`config.mk`:
```
export PLATFORM = asap7
export DESIGN_NAME = imu_seq
export DESIGN_NICKNAME = d
export VERILOG_FILES = /design/src/rtl/imu_seq_pkg.sv /design/src/rtl/imu_int_sync.sv /design/src/rtl/imu_seq.sv
export SDC_FILE = /design/constraint.sdc
export NUM_CORES = 1
export LEC_CHECK = 0
export BUFFER_PORTS_ARGS = -buffer_cell BUFx2_ASAP7_75t_R
export CAP_MARGIN = 20
export CORE_MARGIN = 0.5
export CORE_UTILIZATION = 55
export CORNER = WC
export DETAILED_ROUTE_END_ITERATION = 12
export PLACE_DENSITY = 0.84
export SKIP_LAST_GASP = 1
export SLEW_MARGIN = 10
export SYNTH_ARGS = -nofsm -noshare
export SYNTH_HDL_FRONTEND = slang
export SYNTH_SLANG_ARGS = --single-unit
```
`constraint.sdc`:
```
# times in ps, capacitances in fF
create_clock -name i_clk -period 580 [get_ports i_clk]
set_input_delay 116 -clock i_clk [delete_from_list [all_inputs] [get_ports i_clk]]
set_output_delay 116 -clock i_clk [all_outputs]
set_load 10 [all_outputs]
```
`src/rtl/imu_seq_pkg.sv`:
```
// Shared state type, command tables and read-list sizing for the IMU sequencer.
// Defining IMU_ACCEL_EN extends the read list with the accel X byte pair.
package imu_seq_pkg;

  typedef enum logic [2:0] {
    INIT_DLY,
    CFG_WRT,
    CFG_WAIT,
    WAIT_INT,
    RD_WRT,
    RD_WAIT,
    PUBLISH
  } state_t;

  localparam int NUM_CFG = 4;
`ifdef IMU_ACCEL_EN
  localparam int NUM_RD = 4;
`else
  localparam int NUM_RD = 2;
`endif
  localparam int RD_IW = $clog2(NUM_RD);

  localparam logic [1:0] CFG_LAST = 2'(NUM_CFG - 1);
  localparam logic [1:0] RD_LAST  = 2'(NUM_RD - 1);

  // INT on data ready, accel config, gyro config, rounding
  localparam logic [15:0] CFG_CMD [NUM_CFG] = '{16'h0D02, 16'h1053, 16'h1150, 16'h1460};
`ifdef IMU_ACCEL_EN
  localparam logic [15:0] RD_CMD [NUM_RD] = '{16'hA600, 16'hA700, 16'hA800, 16'hA900};
`else
  localparam logic [15:0] RD_CMD [NUM_RD] = '{16'hA600, 16'hA700};
`endif

endpackage

```
`src/rtl/imu_int_sync.sv`:
```
// Two-flop synchronizer for the IMU data-ready line; output lags the pin by two cycles, resets low.
module imu_int_sync (
  input  logic i_clk,
  input  logic i_rst_n,
  input  logic i_int,
  output logic o_int_sync
);

  logic r_meta;
  logic r_sync;

  always_ff @(posedge i_clk or negedge i_rst_n) begin
    if (!i_rst_n) begin
      r_meta <= 1'b0;
      r_sync <= 1'b0;
    end else begin
      r_meta <= i_int;
      r_sync <= r_meta;
    end
  end

  assign o_int_sync = r_sync;

endmodule

```
`src/rtl/imu_seq.sv`:
```
// IMU sequencer: power-up delay, config writes, then INT-driven reads assembled into yaw_rt with a 1-cycle vld.
// First read starts 3 cycles after INT rises; each SPI transaction stalls until spi_done. IMU_ACCEL_EN adds accel X.
module imu_seq
  import imu_seq_pkg::*;
#(
  parameter int PWRUP_BITS = 16
) (
  input  logic        i_clk,
  input  logic        i_rst_n,
  input  logic        i_int,
  input  logic        i_spi_done,
  input  logic [15:0] i_spi_rd_data,
  output logic        o_spi_wrt,
  output logic [15:0] o_spi_cmd,
  output logic        o_cfg_done,
  output logic [15:0] o_yaw_rt,
  output logic [15:0] o_ax,
  output logic        o_vld
);

  state_t                r_state, w_state_nxt;
  logic [PWRUP_BITS-1:0] r_cnt, w_cnt_inc;
  logic [1:0]            r_idx, w_idx_nxt;
  logic [15:0]           r_spi_cmd, r_yaw_rt;
  logic                  r_cfg_done;
  logic [7:0]            r_hold [NUM_RD];
  logic [7:0]            w_byte [NUM_RD];
  logic                  w_int_sync, w_spi_wrt, w_vld, w_cfg_set, w_cap, w_pub;
  logic                  w_unused_rd;

  imu_int_sync u_int_sync (
    .i_clk      (i_clk),
    .i_rst_n    (i_rst_n),
    .i_int      (i_int),
    .o_int_sync (w_int_sync)
  );

  assign w_cnt_inc   = r_cnt + PWRUP_BITS'(1);
  assign w_pub       = w_cap && (r_idx == RD_LAST);
  assign w_unused_rd = ^i_spi_rd_data[15:8];

  always_ff @(posedge i_clk or negedge i_rst_n) begin
    if (!i_rst_n) r_state <= INIT_DLY;
    else          r_state <= w_state_nxt;
  end

  always_comb begin
    w_state_nxt = r_state;
    w_idx_nxt   = r_idx;
    w_spi_wrt   = 1'b0;
    w_vld       = 1'b0;
    w_cfg_set   = 1'b0;
    w_cap       = 1'b0;
    case (r_state)
      INIT_DLY: if (&w_cnt_inc) begin
        w_state_nxt = CFG_WRT;
        w_idx_nxt   = '0;
      end
      CFG_WRT: begin
        w_spi_wrt   = 1'b1;
        w_state_nxt = CFG_WAIT;
      end
      CFG_WAIT: if (i_spi_done) begin
        if (r_idx == CFG_LAST) begin
          w_cfg_set   = 1'b1;
          w_state_nxt = WAIT_INT;
        end else begin
          w_idx_nxt   = r_idx + 2'd1;
          w_state_nxt = CFG_WRT;
        end
      end
      WAIT_INT: if (w_int_sync) begin
        w_idx_nxt   = '0;
        w_state_nxt = RD_WRT;
      end
      RD_WRT: begin
        w_spi_wrt   = 1'b1;
        w_state_nxt = RD_WAIT;
      end
      RD_WAIT: if (i_spi_done) begin
        w_cap = 1'b1;
        if (r_idx == RD_LAST) begin
          w_state_nxt = PUBLISH;
        end else begin
          w_idx_nxt   = r_idx + 2'd1;
          w_state_nxt = RD_WRT;
        end
      end
      PUBLISH: begin
        w_vld       = 1'b1;
        w_state_nxt = WAIT_INT;
      end
      default: w_state_nxt = INIT_DLY;
    endcase
  end

  // The last byte arrives on the publish edge, so it bypasses its holding register.
  always_comb begin
    for (int i = 0; i < NUM_RD; i++) w_byte[i] = r_hold[i];
    w_byte[r_idx[RD_IW-1:0]] = i_spi_rd_data[7:0];
  end

  always_ff @(posedge i_clk or negedge i_rst_n) begin
    if (!i_rst_n) begin
      r_cnt      <= '0;
      r_idx      <= '0;
      r_spi_cmd  <= '0;
      r_cfg_done <= 1'b0;
      r_yaw_rt   <= '0;
      for (int i = 0; i < NUM_RD; i++) r_hold[i] <= '0;
    end else begin
      r_idx <= w_idx_nxt;
      if (r_state == INIT_DLY) r_cnt <= w_cnt_inc;
      if (w_cfg_set) r_cfg_done <= 1'b1;
      if (w_state_nxt == CFG_WRT)     r_spi_cmd <= CFG_CMD[w_idx_nxt];
      else if (w_state_nxt == RD_WRT) r_spi_cmd <= RD_CMD[w_idx_nxt[RD_IW-1:0]];
      if (w_cap) r_hold[r_idx[RD_IW-1:0]] <= i_spi_rd_data[7:0];
      if (w_pub) r_yaw_rt <= {w_byte[1], w_byte[0]};
    end
  end

`ifdef IMU_ACCEL_EN
  logic [15:0] r_ax;

  always_ff @(posedge i_clk or negedge i_rst_n) begin
    if (!i_rst_n)   r_ax <= '0;
    else if (w_pub) r_ax <= {w_byte[3], w_byte[2]};
  end

  assign o_ax = r_ax;
`else
  assign o_ax = '0;
`endif

  assign o_spi_wrt  = w_spi_wrt;
  assign o_spi_cmd  = r_spi_cmd;
  assign o_cfg_done = r_cfg_done;
  assign o_yaw_rt   = r_yaw_rt;
  assign o_vld      = w_vld;

endmodule

```
==> impl_metrics.tcl, run 1 <==
set metrics [dict create \
    status "complete, no violations" \
    hold_violations 0 \
    core_area_sq_um 75.1 \
    fp-row-count 32 \
    dr.pass1.iters 4 \
    fmax_mhz 1820 \
    hold_path.class "input port to flip-flop" \
    gp_congestion 0.574 \
    path_cells "OR4x2, OR4x1, XNOR2x2, OR2x2, AO21x1, NAND2x2, BUFx3, OAI22x1" \
    die_area_sq_um 94.9 \
    fin_util_pct 66.9 \
    grt_pass1_wl_mm 1.09 \
    globalRouteOverflowTotal 0 \
    crit_path_start "r_cnt[5]" \
    fillers 404 \
    seqPwrFrac_pct 30.7 \
    setup_tns_ps 0 \
    peakVddDrop_mv 3.25 \
    final_cell_mix "BUFx2, DFFASRHQNx1, TIEHIx1, INVx1, NAND2x1" \
    antenna_cells 0 \
    cts.repair.resized 0 \
    finalSetupViolations 0 \
    maxSlewHeadroom_pct 20.1 \
    synth-seq-cells 57 \
    clockPowerShare_pct 13.1 \
    grt_use_m4_pct 3.42 \
    place_area_sq_um 48.3 \
    whs_endpoint "u_int_sync.r_meta" \
    hold_depth 1 \
    total_power_uw 490 \
    grt_setup_unrepaired "no" \
    p_per_area_nw_per_um2 9760 \
    startpoint_type "flip-flop" \
    critPathSlowestCell "DFFASRHQNx1" \
    design_area_sq_um 50.3 \
    clock_skew_ps 8.76 \
    switching_share_pct 47.4 \
    insertion_delay_ps 92 \
    die_h_um 9.74 \
    period_needed_ps 550 \
    instances_no_fill 461 \
    pwr-share-comb_pct 56.2 \
    viasPerCell 5.84 \
    synth_area_leaders "DFFASRHQNx1, BUFx2, NAND2x1" \
    synth_top_area_share_pct 51.4 \
    critical_path_peak_fanout 6 \
    yosysUniqueCellTypes 37 \
    drive_above_1_share_pct 35.0 \
    reg2reg_from "r_cnt[5]" \
    timing.rr.end "o_spi_cmd[12]" \
    final.period_utilization_pct 94.8 \
    synth_warnings 1 \
    synth_area_sq_um 42.0 \
    drtIter0Drc 27 \
    min_from "i_int" \
    drc_errors 0 \
    clk_pin_slew_worst_paths_ps 46 \
    ff2ff_setup_slack_ps 30 \
    area_growth_pct 19.6 \
    slowest_delay_ps 116 \
    power_leakage_nw 478 \
    initial_core_util_pct 55.9 \
    track_usage_pct 8.86 \
    syn-instance-count 282 \
    cts_root_buffer "BUFx2" \
    grt_start_max_net_pins 40 \
    grt.busiest_layer "M2" \
    finalWirelength_um 642 \
    layout.nets 412 \
    synth_top_area_cell "DFFASRHQNx1" \
    wl_per_cell_um 1.39 \
    seq_area_frac_synth_pct 51.4 \
    cp.required_ps 638 \
    cts_max_path_buffers 2 \
    grtUsagem2_pct 18.8 \
    mostFrequentLayoutCell "BUFx2" \
    crit_arrival_ps 608 \
    internal-power_uw 258 \
    cts_sinks 57 \
    gr-usage-m3_pct 17.2 \
    worst_pin_slew_ps 256 \
    drv_slew 0 \
    antenna_left 0 \
    net-switching-power_uw 232 \
    vias 2690 \
    crit_path_end_kind "flip-flop" \
    dp.cells 439 \
    drv_cap 0 \
    cts-buffers-inserted 9 \
    place.port_buffers 42 \
    htree_levels 3 \
    grt_pass1_vias 2585 \
    dp.final_hpwl_um 491 \
    die_x_um 9.74 \
    reg2reg_depth 8 \
    critical_path_class "flip-flop to flip-flop" \
    ios 71 \
    syn_avg_cell_area_sq_um 0.149 \
    cts_tree "done" \
]
## cells by family (layout without fill, tap and decap cells)
group           count (synthesis)  after routing  share of synthesized area [%]
simple gates                   78             78                           17.2
buf+inv                        73            113                           10.5
flops                          57             57                           51.4
xor+xnor                       14             14                           5.34
other cells                     2             77                          0.208
compound gates                 58             58                           15.2
## cells in the mapped netlist (all sizes together)
cell / instances
INV: 40
AO32: 2
OA211: 3
NOR2: 6
AND2: 15
TIEHI: 1
XNOR2: 4
OA22: 2
AO21: 16
TIELO: 1
AOI22: 1
OAI22: 5
AOI21: 1
BUF: 33
OA21: 17
OAI21: 9
OR4: 5
OR5: 4
AOI211: 2
OR3: 10
NAND2: 23
AND3: 6
AND4: 3
XOR2: 10
OR2: 6
DFFASRHQN: 57
## worst max path at each step
stage	endpoint	slack [ps]	cells past startpoint
2_1_floorplan	o_spi_cmd[10]	38	8
3_3_place_gp	o_spi_cmd[10]	28	7
3_5_place_dp	o_spi_cmd[10]	22	7
4_1_cts	o_spi_cmd[10]	10	7
5_1_grt	o_spi_cmd[1]	16	8
6_report	o_spi_cmd[12]	30	8
## critical path, delay by kind of cell, from the launching register on
kind / cells / cell delay, ps
DFF: 1 / 116
AOI/OAI and AO/OA: 2 / 79
and+or+nand+nor: 4 / 224
buffers and inverters: 1 / 38
xor gates and xnor gates: 1 / 56
## through the flow
stage | hold slack (ps) | setup slack [ps]
3_3_place_gp | 69.1 | 28.2
3_5_place_dp | 72.3 | 22.4
6_report | 16.8 | 30.3
2_1_floorplan | 67.2 | 38.3
4_1_cts | 12.8 | 9.87
5_1_grt | 4.60 | 15.7
## area by class of cell
| cell class | instances | area [sq um] | share of cell area, % |
|---|---|---|---|
| clock inverter | 3 | 0.248 | 0.493 |
| tap | 64 | 1.87 | 3.71 |
| multi-input combinational | 150 | 15.9 | 31.6 |
| sequential | 57 | 21.6 | 43.0 |
| clock buffer | 13 | 1.31 | 2.61 |
| inverter | 40 | 1.76 | 3.51 |
| timing repair buffer | 57 | 4.21 | 8.38 |
| tie | 77 | 3.37 | 6.70 |
## registers in the layout, indices dropped and copies added, names as in the netlist
| signal | flops |
|---|---|
| u_int_sync.r_meta | 1 |
| r_state | 3 |
| o_spi_cmd | 9 |
| r_idx | 2 |
| r_cnt | 16 |
| r_hold | 8 |
| o_yaw_rt | 16 |
| u_int_sync.o_int_sync | 1 |
| o_cfg_done | 1 |
## power by group through the flow
stage / clock network (mW) / logic [mW] / registers, mW
final: 0.0640 / 0.276 / 0.151
after global routing: 0.0682 / 0.285 / 0.153
after CTS: 0.0647 / 0.270 / 0.151
after detailed placement: 0 / 0.269 / 0.154
after global placement: 0 / 0.266 / 0.153
after floorplan: 0 / 0.237 / 0.151
## what timing repair did
| action | in CTS | in global routing |
|---|---|---|
| endpoints found under the setup margin | 0 | 1 |
| hold buffers | 0 | 0 |
| setup buffers | 0 | 6 |
## metal layers
metal	wire length, um	share of wire, %
M6	0	0
M3	315	49
M5	34	5.3
M4	64	10
M2	228	36
M7	0	0
(Power assumes the default switching activity.)
==> inputs of run 2 (changes only) <==
Settings changed: ABC_AREA set to 1, CORE_UTILIZATION 55 to 58, PLACE_DENSITY 0.84 to 0.85.
==> run 2 against run 1 <==
Net effect: clock skew grew 2.6 ps; clock power grew 3.6%; hold slack lost 7.3 ps; synthesized cell count grew 63%; area after synthesis grew 43%; sequential share of layout area shrank 7.9 points; sequential cell count grew 8; die area grew 32%; design area grew 40%; critical path type unchanged; critical endpoint is now o_spi_cmd[4]; largest power group unchanged; highest routed layer unchanged.
==> impl_metrics.tcl, run 2 <==
set metrics [dict create \
    globalRouteOverflowTotal 0 \
    dp.cells 635 \
    synth_common_cells "NOR2x1, INVx1, DFFASRHQNx1" \
    synth_area_sq_um 60.0 \
    crit_path_end_kind "flip-flop" \
    finalSetupViolations 0 \
    place.port_buffers 42 \
    final.period_utilization_pct 97.6 \
    instances_no_fill 665 \
    holdBufCountCts 0 \
    maxSlewHeadroom_pct 29.4 \
    viasPerCell 6.03 \
    synth_area_leaders "DFFASRHQNx1, NOR2x1, AO21x1" \
    drv_slew 0 \
    power_leakage_nw 695 \
    track_usage_pct 10.4 \
    final_cell_mix "BUFx2, NOR2x1, INVx1, DFFASRHQNx1, TIEHIx1" \
    hold_violations 0 \
    period_needed_ps 566 \
    finalWirelength_mm 1.01 \
    die_x_um 11.2 \
    cp.required_ps 647 \
    die_h_um 11.2 \
    async_flop_share_pct 100 \
    ff2ff_setup_slack_ps 14 \
    dp.final_hpwl_um 757 \
    worst_pin_slew_ps 226 \
    synth_warnings 1 \
    drive_above_1_share_pct 23.2 \
    yosys.area_share.simple_pct 28.1 \
    clock_skew_ps 11.3 \
    synth_top_area_share_pct 41.0 \
    die_area_sq_um 125 \
    gp_congestion 0.550 \
    wl_per_cell_um 1.52 \
    synth-compound-area-share_pct 17.6 \
    grt_pass1_wl_mm 1.67 \
    fp-row-count 37 \
    layout.nets 606 \
    syn-instance-count 459 \
    htree_levels 3 \
    insertion_delay_ps 100 \
    drc_errors 0 \
    synth-xor-area-share_pct 2.70 \
    yosys.area_share.adder_pct 0 \
    initial_core_util_pct 59.5 \
    synth_comb_area_leader "simple AND/OR/NAND/NOR gates" \
    cts_sinks 65 \
    fin_util_pct 69.6 \
    antenna_left 0 \
    fillers 522 \
    cts_max_path_buffers 2 \
    vias 4013 \
    p_per_area_nw_per_um2 7260 \
    peakVddDrop_mv 2.89 \
    drtIter0Drc 72 \
    place_area_sq_um 67.1 \
    synth_top_area_cell "DFFASRHQNx1" \
    startpoint_type "flip-flop" \
    clk_pin_slew_worst_paths_ps 56 \
    cts_root_buffer "BUFx2" \
    total_power_uw 510 \
    fmax_mhz 1770 \
    synth-seq-cells 65 \
    yosysUniqueCellTypes 29 \
    design_area_sq_um 70.2 \
    grt_pass1_vias 3824 \
    drv_cap 0 \
    status "complete, no violations" \
    mostFrequentLayoutCell "BUFx2" \
    antenna_cells 0 \
    synth_flop_cell "DFFASRHQNx1" \
    yosysMostFrequentCell "NOR2x1" \
    crit_arrival_ps 633 \
    ios 71 \
    syn_avg_cell_area_sq_um 0.131 \
    grt_start_max_net_pins 49 \
    area_growth_pct 17.0 \
    hold_path.class "input port to flip-flop" \
    core_area_sq_um 101 \
    critical_path_class "flip-flop to flip-flop" \
    dr.pass1.iters 4 \
    critical_path_peak_fanout 5 \
    seq_area_frac_synth_pct 41.0 \
    cts_tree "done" \
    setup_tns_ps 0 \
    cts-buffers-inserted 9 \
]
run 2: changes by cell type after synthesis, moves of 9 or more:
cell and change:
NAND2x1 +10, OAI21x1 +17, INVx1 +28, NOR2x1 +64, AND3x1 +9, NAND3x1 +9, NOR2x2 +11, AOI21x1 +10
NAND2x2 +10, AO21x1 +46, OA21x2 -17
run 2: final timing paths:
path	startpoint	endpoint	depth (start not counted)
min reg2reg	u_int_sync.r_meta	u_int_sync.o_int_sync	1
min in group asynchronous	i_rst_n	o_yaw_rt[1]	1
max	r_cnt[3]	o_spi_cmd[4]	12
max reg2reg	r_cnt[3]	o_spi_cmd[4]	12
max in group asynchronous	i_rst_n	r_cnt[6]	2
min	i_int	u_int_sync.r_meta	1
run 2: per-stage QoR:
stage          worst slack, ps  hold slack (ps)
2_1_floorplan             20.3             67.2
3_3_place_gp              13.4             67.6
3_5_place_dp              9.05             70.8
4_1_cts                   7.70             7.86
5_1_grt                  -4.10             1.24
6_report                  14.0             9.53
run 2: critical path: stages, from the launching register on:
cell and delay (ps):
DFFASRHQNx1 114, NOR2x2 38, NAND2x2 45, NOR2x2 42, NAND2x2 40, OAI21x1 22, NAND2x1 26, NAND2x1 26
NOR2x2 26, NAND3x1 28, AOI21x1 54, OAI21x1 43, OAI21x1 26
run 2: area by class of cell:
cell class              instances  area (sq um)  share of cell area [%]
clock buffers                  10         0.860                    1.23
clock inverters                 6         0.802                    1.14
inverters                      72          3.24                    4.61
multi-input cells             280          29.3                    41.7
flip-flops and latches         65          24.6                    35.1
well taps                      74          2.16                    3.07
tie cells                      85          3.72                    5.30
repair buffers                 73          5.51                    7.85
run 2: power breakdown:
part / switching (mW) / leakage [nW] / internal, mW / total (mW)
registers: 0.0220 / 144 / 0.132 / 0.154
clock network: 0.0430 / 22.8 / 0.0233 / 0.0663
logic: 0.190 / 529 / 0.0988 / 0.289
run 2: cells by family (layout without fill, tap and decap cells):
family	after synthesis	after routing
simple gates	165	165
buf+inv	112	161
compound gates	105	105
flops	65	65
xor+xnor	10	10
other cells	2	85
run 2: per-layer routing:
layer  routed length (um)  global-route usage [%]  vias up
M4                     99                    2.12       47
M5                     34                    3.70        0
M2                    344                    23.1     2156
M6                      0                       0        0
M7                      0                       0        -
M1                      -                       -     1577
M3                    533                    21.9      233
run 2: what timing repair did:
action,4_1_cts,5_1_grt
endpoints found under the setup margin,1,7
pin swaps,1,12
setup buffers,1,13
resized for setup,0,3
